==> src/rtl/gd_step_sequencer.sv <==
// ============================================================================
// gd_step_sequencer : gradient-descent loop controller for one signed 8.8 variable
// Rev 1.0
// ============================================================================
`default_nettype none

module gd_step_sequencer #(
   parameter int          MAX_ITER = 64,
   parameter int          LR_SHIFT = 3,
   parameter logic [15:0] EPS      = 16'h0010
) (
   input  logic        clk,
   input  logic        rst_n,
   input  logic        start,
   input  logic [15:0] x_init,
   output logic        grad_req,
   output logic [15:0] grad_x,
   input  logic        grad_valid,
   input  logic [15:0] grad_in,
   output logic        busy,
   output logic        done,
   output logic        converged,
   output logic [15:0] result_fx,
   output logic [7:0]  result_int,
   output logic [7:0]  iter_count
);

   localparam logic [7:0] MAX_ITER_W = 8'(MAX_ITER);

   typedef enum logic [2:0] {
      S_IDLE   = 3'd0,
      S_REQ    = 3'd1,
      S_WAIT   = 3'd2,
      S_UPDATE = 3'd3,
      S_SNAP   = 3'd4,
      S_DONE   = 3'd5
   } state_t;

   state_t state, state_nx;

   logic signed [15:0] x;
   logic signed [15:0] grad;
   logic signed [15:0] step;
   logic signed [16:0] diff;
   logic [15:0]        x_sat;
   logic [15:0]        step_abs;
   logic [7:0]         iter_nx;
   logic [7:0]         snap_int;
   logic               small_step;
   logic               cap_hit;

   always_comb begin
      step = grad >>> LR_SHIFT;
      diff = $signed({x[15], x}) - $signed({step[15], step});
      if (diff > 17'sd32767)
         x_sat = 16'h7FFF;
      else if (diff < -17'sd32768)
         x_sat = 16'h8000;
      else
         x_sat = diff[15:0];
      // Negating the most negative step would overflow, so clamp its magnitude.
      if (step == 16'sh8000)
         step_abs = 16'h7FFF;
      else if (step[15])
         step_abs = 16'(-step);
      else
         step_abs = step;
      small_step = step_abs < EPS;
      iter_nx    = iter_count + 8'd1;
      cap_hit    = iter_nx == MAX_ITER_W;
      // Adding 0x7F before truncation makes exact halves round toward -inf.
      if (x > 16'sh7F00)
         snap_int = 8'h7F;
      else
         snap_int = 8'((x + 16'sh007F) >>> 8);
   end

   always_ff @(posedge clk or negedge rst_n) begin
      if (!rst_n)
         state <= S_IDLE;
      else
         state <= state_nx;
   end

   always_comb begin
      state_nx = state;
      case (state)
         S_IDLE:   if (start) state_nx = S_REQ;
         S_REQ:    state_nx = S_WAIT;
         S_WAIT:   if (grad_valid) state_nx = S_UPDATE;
         S_UPDATE: state_nx = (small_step || cap_hit) ? S_SNAP : S_REQ;
         S_SNAP:   state_nx = S_DONE;
         S_DONE:   state_nx = S_IDLE;
         default:  state_nx = S_IDLE;
      endcase
   end

   always_ff @(posedge clk or negedge rst_n) begin
      if (!rst_n) begin
         x          <= '0;
         grad       <= '0;
         iter_count <= '0;
         converged  <= 1'b0;
         result_fx  <= '0;
         result_int <= '0;
      end else begin
         case (state)
            S_IDLE: begin
               if (start) begin
                  x          <= x_init;
                  iter_count <= '0;
                  converged  <= 1'b0;
               end
            end
            S_WAIT: begin
               if (grad_valid) grad <= grad_in;
            end
            S_UPDATE: begin
               x          <= x_sat;
               iter_count <= iter_nx;
               converged  <= small_step;
            end
            S_SNAP: begin
               result_fx  <= x;
               result_int <= snap_int;
            end
            default: ;
         endcase
      end
   end

   assign grad_req = (state == S_REQ);
   assign grad_x   = x;
   assign busy     = (state != S_IDLE);
   assign done     = (state == S_DONE);

endmodule

`default_nettype wire

==> config.mk <==
export PLATFORM = ihp-sg13g2
export DESIGN_NAME = gd_step_sequencer
export DESIGN_NICKNAME = d
export VERILOG_FILES = /design/src/rtl/gd_step_sequencer.sv
export SDC_FILE = /design/constraint.sdc
export NUM_CORES = 1
export LEC_CHECK = 0
export BUFFER_PORTS_ARGS = -buffer_cell sg13g2_buf_2
export CORE_UTILIZATION = 45
export CTS_CLUSTER_DIAMETER = 40
export CTS_CLUSTER_SIZE = 4
export DETAILED_ROUTE_END_ITERATION = 8
export PLACE_DENSITY = 0.68
export SYNTH_ARGS = -nofsm -noshare
export SYNTH_HDL_FRONTEND = slang
export SYNTH_SLANG_ARGS = --single-unit
==> constraint.sdc <==
create_clock -name clk -period 1.97 [get_ports clk]
set_clock_uncertainty 0.2 [all_clocks]
set_input_delay 0.197 -clock clk [delete_from_list [all_inputs] [get_ports clk]]
set_output_delay 0.197 -clock clk [all_outputs]
set_load 0.05 [all_outputs]
# Word-level counts from Yosys, hierarchy flattened
# Index checks and enable logic that the tools add are counted.
[op_classes]
n_addsub = 4
order_cmp = 4
eq_ne = 9
muxes = 15
reduce_logical = 7
[ops]
columns = ["cell", "count"]
rows = [
  ["two-way mux 16 bit", 5],
  ["one-hot mux 16 bit (2 select lines)", 1],
  ["greater-than comparator 17 x 16 -> 1 bit, second input constant", 1],
  ["< comparator 17 x 16 -> 1 bit, second input constant", 1],
  ["subtractor 16 x 13 -> 17 bit", 1],
  ["adder 16 x 8 -> 16 bit, second input constant", 1],
  ["equality test 13 x 16 -> 1 bit, second input constant", 1],
  ["greater-than comparator 16 bit, second input constant", 1],
  ["< comparator 16 x 5 -> 1 bit, second input constant", 1],
  ["two-way mux 8 bit", 2],
  ["negation 13 -> 16 bit", 1],
  ["one-hot mux 8 bit (2 select lines)", 1],
  ["one-hot mux 3 bit (5 select lines)", 1],
  ["two-way mux 3 bit", 3],
  ["adder 8 x 1 -> 8 bit, second input constant", 1],
  ["equality test 8 x 7 -> 1 bit, second input constant", 1],
  ["equality test 3 x 2 -> 1 bit, second input constant", 2],
  ["equality test 3 bit, second input constant", 2],
  ["AND reduction 2 bit", 3],
  ["inequality test 2 bit, second input constant", 2],
  ["equality test 3 x 1 -> 1 bit, second input constant", 1],
  ["zero test 3 bit", 1],
  ["nonzero test 3 bit", 1],
  ["one-hot mux 1 bit (2 select lines)", 1],
  ["other kinds (3)", 3],
]
[word_totals]
reg_bits = 68
out_inout_bits = 52
elab_cells = 46

# Depth between registers and ports, before layout
# Gate-level depths: netlist of run 1.
[depth]
ltp_word = 7
mapped_depth = 13
mapped_depth_nobuf = 8

# Worst setup path before layout of run 1
# OpenSTA, ideal clock, no wires.
[synth_path]
kind = "register to register"
start = "reg x[1] (netlist: grad_x[1])"
end = "reg x[14] (netlist: grad_x[14])"
t_arrival_ns = 1.589
t_required_ns = 1.650
slack_ns = 0.061
path_stages_with_launch = 13
path_buffers = 4
cell_sequence = "dfrbpq_1 > buf_8 > inv_2 > a221oi_1 > or4_1 > buf_8 > nand3_1 > buf_8 > a221oi_1 > buf_4 > nor3_2 > or4_1 > nand4_1"
[synth_via]
elab_chain_len = 5
[synth_lines]
columns = ["element", "line_no", "source"]
rows = [
  ["start: declaration", "41", "logic signed [15:0] x;"],
  ["start signal: assignment", "110", "x <= x_init;"],
  ["start signal: assignment", "119", "x <= x_sat;"],
  ["subtractor 16 x 13 -> 17 bit *", "54", "diff = $signed({x[15], x}) - $signed({step[15], step});"],
  ["< comparator 17 x 16 -> 1 bit", "57", "else if (diff < -17'sd32768)"],
  ["two-way mux 16 bit", "57", ""],
  ["two-way mux 16 bit *", "55", "if (diff > 17'sd32767)"],
  ["one-hot mux 16 bit (2 select lines) *", "107", "case (state)"],
]
# Every way passes the cells marked *; elsewhere a longest branch is shown, timed or not.
# A chain may end at the register's enable or synchronous reset.

# Worst setup path after layout of run 1
[layout_path]
start = "reg grad[7]"
end = "reg x[4] (netlist: grad_x[4])"
[layout_via]
elab_chain_len = 5
[layout_lines]
columns = ["element", "line_no", "source"]
rows = [
  ["start: declaration", "42", "logic signed [15:0] grad;"],
  ["start signal: assignment", "116", "if (grad_valid) grad <= grad_in;"],
  ["subtractor 16 x 13 -> 17 bit *", "54", ""],
  ["< comparator 17 x 16 -> 1 bit", "57", ""],
  ["two-way mux 16 bit", "57", ""],
  ["two-way mux 16 bit *", "55", ""],
  ["one-hot mux 16 bit (2 select lines) *", "107", ""],
]
# Marks and branches as above.

==> metrics.md, run 1 <==
| Metric | Value |
|---|---|
| WS Path Type | flop to flop |
| Setup-violating endpoint count in the final report | 0 |
| Ports | 88 |
| Drt wl/cell | 24.4 um |
| Drt pass-1 iters | 4 |
| Largest net degree at the start of global routing | 17 |
| N_taps | 0 |
| Hold Fails Final Rpt | 0 |
| Post-route DRC | 0 |
| Post-synthesis mux area share | 0.0746 |
| Syn avg cell area | roughly 15 um2 |
| Worst Setup Start Kind | flop |
| Via Count | between 3,000 and 4,000 |
| Hold Startpoint | result_fx[14] |
| Detailed Route Iter0 Violations | around 300 |
| Tmin final | around 1.9 ns |
| Congestion Overflow GR | 0 |
| Horiz. Die Dim | around 160 um |
| Multi-input gate area | around 3500 um2 |
| First-pass GRT wire length | 25,300 um |
| Unique cell type count in the Yosys netlist | 35 |
| Filler Cells Inserted | between 800 and 900 |
| Worst hold path class | flop to flop |
| Post-synthesis compound-gate area fraction | 0.148 |
| Dpl cell area | around 8100 um2 |
| FMAX | approximately 540 MHz |
| XOR/XNOR Fraction of Synth Area | 0.0378 |
| Hold_ws | between 0.08 and 0.09 ns |
| Worst r2r dst | grad_x[4] |
| CP Depth | 10 |
| Slowest cell on the critical path | dfrbpq_1 |
| CP max FO | 6 |
| Most frequent cells in the layout | buf_2 (91), dfrbpq_1 (64), buf_1 (57), o21ai_1 (55), inv_1 (50) |
| HPWL after DPL | between 10,000 and 15,000 um |
| Max-slew headroom | 0.869 |
| Reg2reg start | grad[7] |
| Clk slew on worst S/H paths | 0.03 ns |
| IO Port Bufs | between 80 and 90 |
| # rows | 33 |
| Syn Inst Count | around 470 |
| Pwr/cell area | about 780 nW/um2 |
| Die ar. | about 26,000 um2 |
| Critical path buffer and inverter count | 2 |
| R2r worst-path depth | 10 |
| Slew @ Worst Pin | between 0.3 and 0.4 ns |
| Initial antenna violation count | 0 |
| Clock tree sinks | 65 |
| VDD IR max | 24.0 mV |
| H-tree Lvls | 4 |
| Root Driver | buf_4 |
| Initial core utilization | 0.461 |
| Routed WL | 15,900 um |
| Synthesized cell area | between 7000 and 8000 um2 |
| CP most frequent cell | a221oi_1 |
| Max Slew Vio Count | 0 |
| CP Capture Type | flop |
| Failing checks | fanout limit |
| Max stage delay on crit path | about 0.25 ns |
| Ratio of cells with drive above 1 in the final layout | 0.188 |
| Simple-Gate Fraction of Synth Area | 0.221 |
| NumNets Final | between 600 and 700 |
| Syn Nets | between 500 and 600 |
| Max-fanout violation count | 1 |
| Reg2reg setup slack | between 0.1 and 0.15 ns |
| CTS tree | done |
| FF+latch area | 3190 um2 |
| Total number of yosys warnings | 1 |
| Core ar. | between 15,000 and 20,000 um2 |
| Final Cell Area | 9170 um2 |
| Die Height | about 160 um |
| Number of global-route vias before repair | between 3,000 and 4,000 |
| CP top delay family | simple AND/OR/NAND/NOR gates |
| Post-Place Cells | about 580 |
| Worst Hold Path EP | result_fx[14] |
| WP data arrival | about 1.9 ns |
| Area Overhead vs Synth | 25.8% |
| Required time of the worst setup path | approximately 2.0 ns |
| Most common cell after layout, fill and taps aside | buf_2 |
| Final Power | a little over 7000 uW |
| Outcome | finished with violations |
| Finished Layout Cells | 650 |
| Largest family of logic cells by synthesized area | simple AND/OR/NAND/NOR gates |
| Final core occ | 0.580 |
| Placer Congestion | 0.517 |
| Vias per Instance | about 6.0 |
| Clock Latency Late Sink | 0.33 ns |
| CTS max path bufs | 2 |
| Inserted Diodes | 0 |
| Leakage power | between 0.4 and 0.5 uW |
| Cells along the critical path | nand2b_2 -> a221oi_1 -> or3_1 -> nor4_2 -> a221oi_1 -> buf_1 -> nor3_2 -> buf_8 -> o21ai_1 -> mux2_1 |
| Cell count of the worst hold path | 2 |
| Antenna Nets Post-Route | 0 |
| Final Cycle Share | 0.947 |
| Post-synthesis register bit count | 65 |
| Seq/Total Area, Yosys | 0.437 |
| CTS Buf Count | 17 |
| Max-cap violations | 0 |
| Global-route usage over all layers | 0.0833 |
## worst reg2reg max path, stage delays in order (launching register included)
cell and delay [ns]:
dfrbpq_1 0.25, nand2b_2 0.14, a221oi_1 0.07, or3_1 0.24, nor4_2 0.18, a221oi_1 0.15
buf_1 0.11, nor3_2 0.11, buf_8 0.11, o21ai_1 0.07, mux2_1 0.12
## metal layers
| metal | global-route usage | wire length [um] | share of wire | vias to the layer above |
|---|---|---|---|---|
| Metal5 | 0 | 28 | 0.0018 | - |
| Metal4 | 0.00431 | 640 | 0.040 | 5 |
| Metal1 | - | - | - | 2034 |
| Metal3 | 0.137 | 7260 | 0.46 | 95 |
| Metal2 | 0.198 | 7940 | 0.50 | 1750 |
## state kept, by name, indices dropped and copies added (netlist names)
signal	flops
grad	13
result_fx	16
state	3
iter_count	8
result_int	8
grad_x	16
converged	1
## synth_stat cells, drive strengths merged
cell | count | area share
mux2 | 30 | 0.075
or4 | 4 | 0.0080
or3 | 1 | 0.0017
nand3 | 20 | 0.025
a22oi | 18 | 0.027
nor4 | 10 | 0.016
and4 | 2 | 0.0040
or2 | 6 | 0.0075
a221oi | 10 | 0.020
xnor2 | 16 | 0.032
nand2b | 11 | 0.015
nand4 | 10 | 0.015
o21ai | 55 | 0.068
nor2 | 31 | 0.031
a21oi | 13 | 0.018
a21o | 9 | 0.016
buf | 37 | 0.053
nand2 | 49 | 0.049
nor3 | 15 | 0.020
inv | 37 | 0.028
and2 | 12 | 0.015
and3 | 1 | 0.0017
dfrbpq | 65 | 0.44
xor2 | 3 | 0.0060
nor2b | 9 | 0.012
## how the worst max path moves through the flow
stage | startpoint | end
final | grad[7] | grad_x[4]
after global routing | grad_x[5] | grad_x[6]
after CTS | grad_x[7] | grad_x[12]
after detailed placement | grad_x[7] | grad_x[12]
after global placement | grad[3] | grad_x[2]
after floorplan | grad_x[1] | grad_x[14]
## metrics by stage
stage | TNS [ns] | setup WS, ns
floorplan | 0 | 0.0613
global placement | 0 | 0.131
detailed placement | 0 | 0.0808
CTS | 0 | 0.0671
global route | -0.0151 | -0.0102
finish | 0 | 0.105
## cells by family (layout without fill, tap and decap cells)
logic type	Yosys count	in the layout
buffers and inverters	74	250
DFF	65	65
xor gates and xnor gates	19	19
AOI/OAI and AO/OA	105	105
and+or+nand+nor	181	181
muxes	30	30
## repair_timing
item / CTS / global route
setup endpoints to repair: 0 / 16
resized for setup: 0 / 5
setup buffers: 0 / 5
hold buffers: 32 / 0
endpoints found under the hold margin: 35 / 0
## cell type report
class	count	area share
clock buffer	17	0.0427
clock inverter	15	0.00890
inverter	37	0.0223
multi-input combinational	335	0.384
sequential	65	0.347
timing repair buffer	181	0.195
## where the power goes
group          total [uW]  switching [uW]  internal (uW)
Clock                1030             396            634
Combinational        3380            2040           1350
Sequential           2760             320           2450
Total                7180            2750           4430
Note: power is estimated with default switching activity, not from simulation.
==> inputs of run 2 (changes only) <==
==> constraint.sdc (replaced) <==
create_clock -name clk -period 2 [get_ports clk]
set_clock_uncertainty 0.2 [all_clocks]
set_input_delay 0.2 -clock clk [delete_from_list [all_inputs] [get_ports clk]]
set_output_delay 0.2 -clock clk [all_outputs]
set_load 0.05 [all_outputs]
==> run 2 against run 1 <==
Global-route usage down 0.098 points. Largest power group unchanged. Largest cell class unchanged. The run still ends with fanout limit unresolved. Power shrank 1.9%. Critical path depth unchanged.
==> metrics.md, run 2 (synthesized netlist as in run 1, its figures left out) <==
| Metric | Value |
|---|---|
| Via Count | slightly below 4,000 |
| Horiz. Die Dim | between 150 and 200 um |
| Final Cycle Share | 0.965 |
| Reg2reg setup slack | between 0.07 and 0.08 ns |
| WS Path Type | flop to flop |
| IO Port Bufs | 84 |
| Antenna Nets Post-Route | 0 |
| Clock Latency Late Sink | 0.33 ns |
| R2r worst-path depth | 10 |
| Placer Congestion | 0.515 |
| Final Power | ~7000 uW |
| H-tree Lvls | 4 |
| Setup_tns | 0 ns |
| Slowest cell on the critical path | a221oi_1 |
| Number of global-route vias before repair | ~3,900 |
| Congestion Overflow GR | 0 |
| Worst Setup Start Kind | flop |
| Ports | between 80 and 90 |
| VDD IR max | between 20 and 25 mV |
| Cell count of the worst hold path | 2 |
| Vias per Instance | just over 6 |
| CP max FO | 5 |
| NumNets Final | about 670 |
| Initial core utilization | 0.461 |
| Reg2reg start | grad[3] |
| Max stage delay on crit path | between 0.2 and 0.3 ns |
| Routed WL | 16,000 um |
| CTS tree | done |
| Setup-violating endpoint count in the final report | 0 |
| # rows | 33 |
| Pwr/cell area | about 770 nW/um2 |
| Most common cell after layout, fill and taps aside | buf_2 |
| Root Driver | buf_4 |
| Outcome | finished with violations |
| Max-slew headroom | 0.885 |
| Hold Startpoint | result_fx[14] |
| Post-route DRC | 0 |
| Max-fanout violation count | 1 |
| Ratio of cells with drive above 1 in the final layout | 0.185 |
| CTS Buf Count | 17 |
| Max-cap violations | 0 |
| Inserted Diodes | 0 |
| Core ar. | 15,800 um2 |
| Hold Fails Final Rpt | 0 |
| CP Capture Type | flop |
| Cells along the critical path | nor2b_2 -> a221oi_1 -> or4_1 -> nand3_1 -> buf_1 -> a221oi_1 -> buf_2 -> or4_1 -> nand3_1 -> mux2_1 |
| Worst hold path class | flop to flop |
| CTS max path bufs | 2 |
| N_taps | 0 |
| Worst Hold Path EP | result_fx[14] |
| Clk slew on worst S/H paths | ~0.03 ns |
| Clock tree sinks | 65 |
| Die Height | ~160 um |
| HPWL after DPL | ~12,000 um |
| Max Slew Vio Count | 0 |
| Multi-input gate area | 3520 um2 |
| Largest net degree at the start of global routing | 17 |
| Initial antenna violation count | 0 |
| Tmin final | ~1.9 ns |
| Area Overhead vs Synth | 24.8% |
| Required time of the worst setup path | ~2 ns |
| Worst r2r dst | grad_x[12] |
| Die ar. | roughly 26,000 um2 |
| Global-route usage over all layers | 0.0823 |
| Drt wl/cell | 24.9 um |
| Detailed Route Iter0 Violations | 250 |
| Slew @ Worst Pin | between 0.2 and 0.3 ns |
| Failing checks | fanout limit |
| Most frequent cells in the layout | buf_2 (90), dfrbpq_1 (65), o21ai_1 (55), buf_1 (53), inv_1 (49) |
| Drt pass-1 iters | 4 |
| FMAX | slightly above 500 MHz |
| WP data arrival | between 1.5 and 2 ns |
| Leakage power | 0.476 uW |
| Filler Cells Inserted | 881 |
| FF+latch area | around 3200 um2 |
| First-pass GRT wire length | 24,800 um |
-- run 2: cell count changes in the layout (fill, tap and decap cells not counted), sizes merged --
cell	previous run	this run
buf	166	160
-- run 2: timing repair --
item	4_1_cts	5_1_grt
gates resized for setup	0	4
setup buffers	0	8
endpoints found under the hold margin	33	0
setup endpoints to repair	0	16
hold buffers	32	0
-- run 2: worst max-delay path by stage --
stage | start | to | slack (ns)
floorplan | grad_x[1] | grad_x[14] | 0.09
global placement | grad[3] | grad_x[13] | 0.11
detailed placement | grad[3] | grad_x[14] | 0.07
CTS | grad_x[7] | grad_x[14] | 0.05
global route | grad_x[2] | grad_x[12] | -0.01
finish | grad[3] | grad_x[12] | 0.07
-- run 2: per-stage QoR --
stage | setup slack [ns] | util | hold slack [ns] | std cells | cell area (um2)
finish | 0.0708 | 0.576 | 0.0817 | 644 | 9100
global route | -0.0115 | 0.576 | 0.106 | 644 | 9100
CTS | 0.0501 | 0.572 | 0.0856 | 636 | 9040
detailed placement | 0.0660 | 0.509 | 0.0757 | 572 | 8040
global placement | 0.115 | 0.509 | 0.0732 | 572 | 8040
floorplan | 0.0913 | - | 0.0956 | 474 | 7290
-- run 2: layer usage --
| metal | share of wire | global-route usage | vias up | wire length [um] |
|---|---|---|---|---|
| Metal5 | 0.0031 | 0 | - | 49 |
| Metal4 | 0.041 | 0.00104 | 8 | 664 |
| Metal3 | 0.45 | 0.131 | 131 | 7170 |
| Metal2 | 0.51 | 0.205 | 1766 | 8130 |
| Metal1 | - | - | 2019 | - |
-- run 2: critical path, delay by kind of cell (launching register included) --
| kind | cells | cell delay [ns] |
|---|---|---|
| flip-flops | 1 | 0.21 |
| multiplexers | 1 | 0.12 |
| AO/OA/AOI/OAI | 2 | 0.42 |
| AND/OR/NAND/NOR | 5 | 0.57 |
| buffers and inverters | 2 | 0.29 |
-- run 2: where the power goes --
group	switching, uW	internal (uW)
clock network	383	624
logic	2010	1310
registers	313	2410
total	2700	4340
-- run 2: layout make-up --
class	count	area share
multi-input combinational	335	0.386
inverter	37	0.0227
sequential	65	0.350
clock buffer	17	0.0430
timing repair buffer	175	0.189
clock inverter	15	0.00897
==> inputs of run 3 (changes only) <==
--- a/config.mk
+++ b/config.mk
@@ -11,6 +11,7 @@
 export CTS_CLUSTER_SIZE = 4
 export DETAILED_ROUTE_END_ITERATION = 8
 export PLACE_DENSITY = 0.68
+export SLEW_MARGIN = 20
 export SYNTH_ARGS = -nofsm -noshare
 export SYNTH_HDL_FRONTEND = slang
 export SYNTH_SLANG_ARGS = --single-unit
==> constraint.sdc (replaced) <==
create_clock -name clk -period 2 [get_ports clk]
set_clock_uncertainty 0.2 [all_clocks]
set_input_delay 0 -clock clk [delete_from_list [all_inputs] [get_ports clk]]
set_output_delay 0 -clock clk [all_outputs]
set_load 0.05 [all_outputs]
==> run 3 against run 2 <==
The run still ends with fanout limit unresolved. Via count decreased by 0.79%. Critical path depth grew 1. Worst setup slack better by 0.0065 ns. Non-clock buffer count increased by 13. Worst hold slack got worse by 0.062 ns. Combinational power is 2% higher. Fmax increased by 0.34%. Flip-flop and latch count unchanged. Cell area grew 2.8%. First-iteration DRC count up 34%. Largest cell class unchanged.
==> metrics.md, run 3 (synthesized netlist as in run 1, its figures left out) <==
| Metric | Value |
|---|---|
| Outcome | finished with violations |
| Failing checks | fanout limit |
| Vias per Instance | 5.93 |
| Die Height | about 160 um |
| Slew @ Worst Pin | around 0.31 ns |
| Detailed Route Iter0 Violations | roughly 330 |
| Setup-violating endpoint count in the final report | 0 |
| Max-slew headroom | 0.876 |
| First-pass GRT wire length | approximately 25,000 um |
| Drt wl/cell | roughly 24 um |
| CTS max path bufs | 2 |
| Max-cap violations | 0 |
| Global-route usage over all layers | 0.0841 |
| Post-route DRC | 0 |
| Pwr/cell area | 764 nW/um2 |
| Inserted Diodes | 0 |
| Die ar. | approximately 26,000 um2 |
| IO Port Bufs | 84 |
| WS Path Type | flop to flop |
| Hold Fails Final Rpt | 0 |
| Number of global-route vias before repair | 3,968 |
| Clk slew on worst S/H paths | approximately 0.03 ns |
| Clock Latency Late Sink | about 0.34 ns |
| Drt pass-1 iters | 4 |
| CP max FO | 8 |
| Clock tree sinks | between 60 and 70 |
| Leakage power | between 0.4 and 0.5 uW |
| Antenna Nets Post-Route | 0 |
| Hold_ws | around 0.02 ns |
| CTS Buf Count | 17 |
| Most frequent cells in the layout | buf_2 (90), dfrbpq_1 (64), o21ai_1 (55), inv_1 (50), buf_1 (49) |
| Routed length on Metal2 | 8290 um |
| Via Count | between 3,000 and 4,000 |
| WP data arrival | 1.94 ns |
| FMAX | about 520 MHz |
| Initial core utilization | 0.461 |
| Placer Congestion | slightly above 0.5 |
| Metal3 wire len | 7320 um |
| Worst hold path class | input pin to flop |
| Metal4 wire len | ~480 um |
| N_taps | 0 |
| CP startpoint | grad_x[2] |
| Ports | 88 |
| Final Cell Area | 9360 um2 |
| Initial antenna violation count | 0 |
| Horiz. Die Dim | around 160 um |
| Reg2reg start | grad_x[2] |
| CP Capture Type | flop |
| Final Cycle Share | 0.961 |
| NumNets Final | between 600 and 700 |
| Max Slew Vio Count | 0 |
| Routed WL | between 15,000 and 20,000 um |
| Congestion Overflow GR | 0 |
| Largest net degree at the start of global routing | 17 |
| Required time of the worst setup path | approximately 2.0 ns |
| # rows | 33 |
| DP Worst Slack | approximately 0.054 ns |
| Area Overhead vs Synth | 28.3% |
| Max-fanout violation count | 1 |
| VDD IR max | 34.3 mV |
| Worst Setup Start Kind | flop |
| Dpl cell area | a little over 8000 um2 |
| Core ar. | 15,800 um2 |
| Final setup margin | 0.0773 ns |
| Most common cell after layout, fill and taps aside | buf_2 |
| Hold Startpoint | grad_in[11] |
| H-tree Lvls | 4 |
| Root Driver | buf_4 |
| Tmin final | 1.92 ns |
| Ratio of cells with drive above 1 in the final layout | 0.190 |
| CTS tree | done |
| HPWL after DPL | 12,200 um |
[run 3: per-stage QoR]
| step | util | std cells | power, uW | TNS, ns |
|---|---|---|---|---|
| finish | 0.592 | 657 | 7150 | 0 |
| global route | 0.592 | 657 | 7620 | -0.271 |
| CTS | 0.584 | 647 | 7070 | 0 |
| detailed placement | 0.509 | 571 | 5900 | 0 |
| global placement | 0.509 | 571 | 5820 | 0 |
| floorplan | - | 474 | 5230 | 0 |
[run 3: area by class of cell]
class / instances / area (um2)
clock buffers: 17 / 392
clock inverters: 15 / 81.6
fillers: 865 / 6450
inverters: 37 / 205
multi-input cells: 335 / 3520
flip-flops and latches: 65 / 3190
repair buffers: 188 / 1970
[run 3: routing by layer]
metal	up-vias	share of wire	global-route usage
Metal5	-	0	0
Metal4	0	0.030	0.00121
Metal3	81	0.46	0.135
Metal2	1768	0.52	0.208
Metal1	2044	-	-
[run 3: final timing paths]
path                                  to  slack, ns  cells past startpoint
max                           grad_x[13]       0.08                     11
min                             grad[11]       0.02                      4
max reg2reg                   grad_x[13]       0.08                     11
min reg2reg                result_fx[10]       0.08                      2
max in group asynchronous  iter_count[7]       1.03                      4
min in group asynchronous      grad_x[0]       0.04                      2
[run 3: critical path, cell delays in order (launching register included)]
cell,delay (ns)
dfrbpq_1,0.24
inv_1,0.11
a221oi_1,0.20
or4_1,0.14
nand3_1,0.08
buf_4,0.10
buf_1,0.11
o21ai_1,0.09
nand4_1,0.21
buf_4,0.16
mux2_1,0.13
nand3_1,0.04
[run 3: power breakdown]
group          switching [uW]  internal, uW
combinational            2000          1400
sequential                319          2410
clock                     394           625
total                    2710          4440
[run 3: repair_timing]
item,4_1_cts,5_1_grt
hold endpoints to repair,51,1
resized for setup,0,6
endpoints found under the setup margin,0,18
setup buffers,0,9
hold buffers,44,1
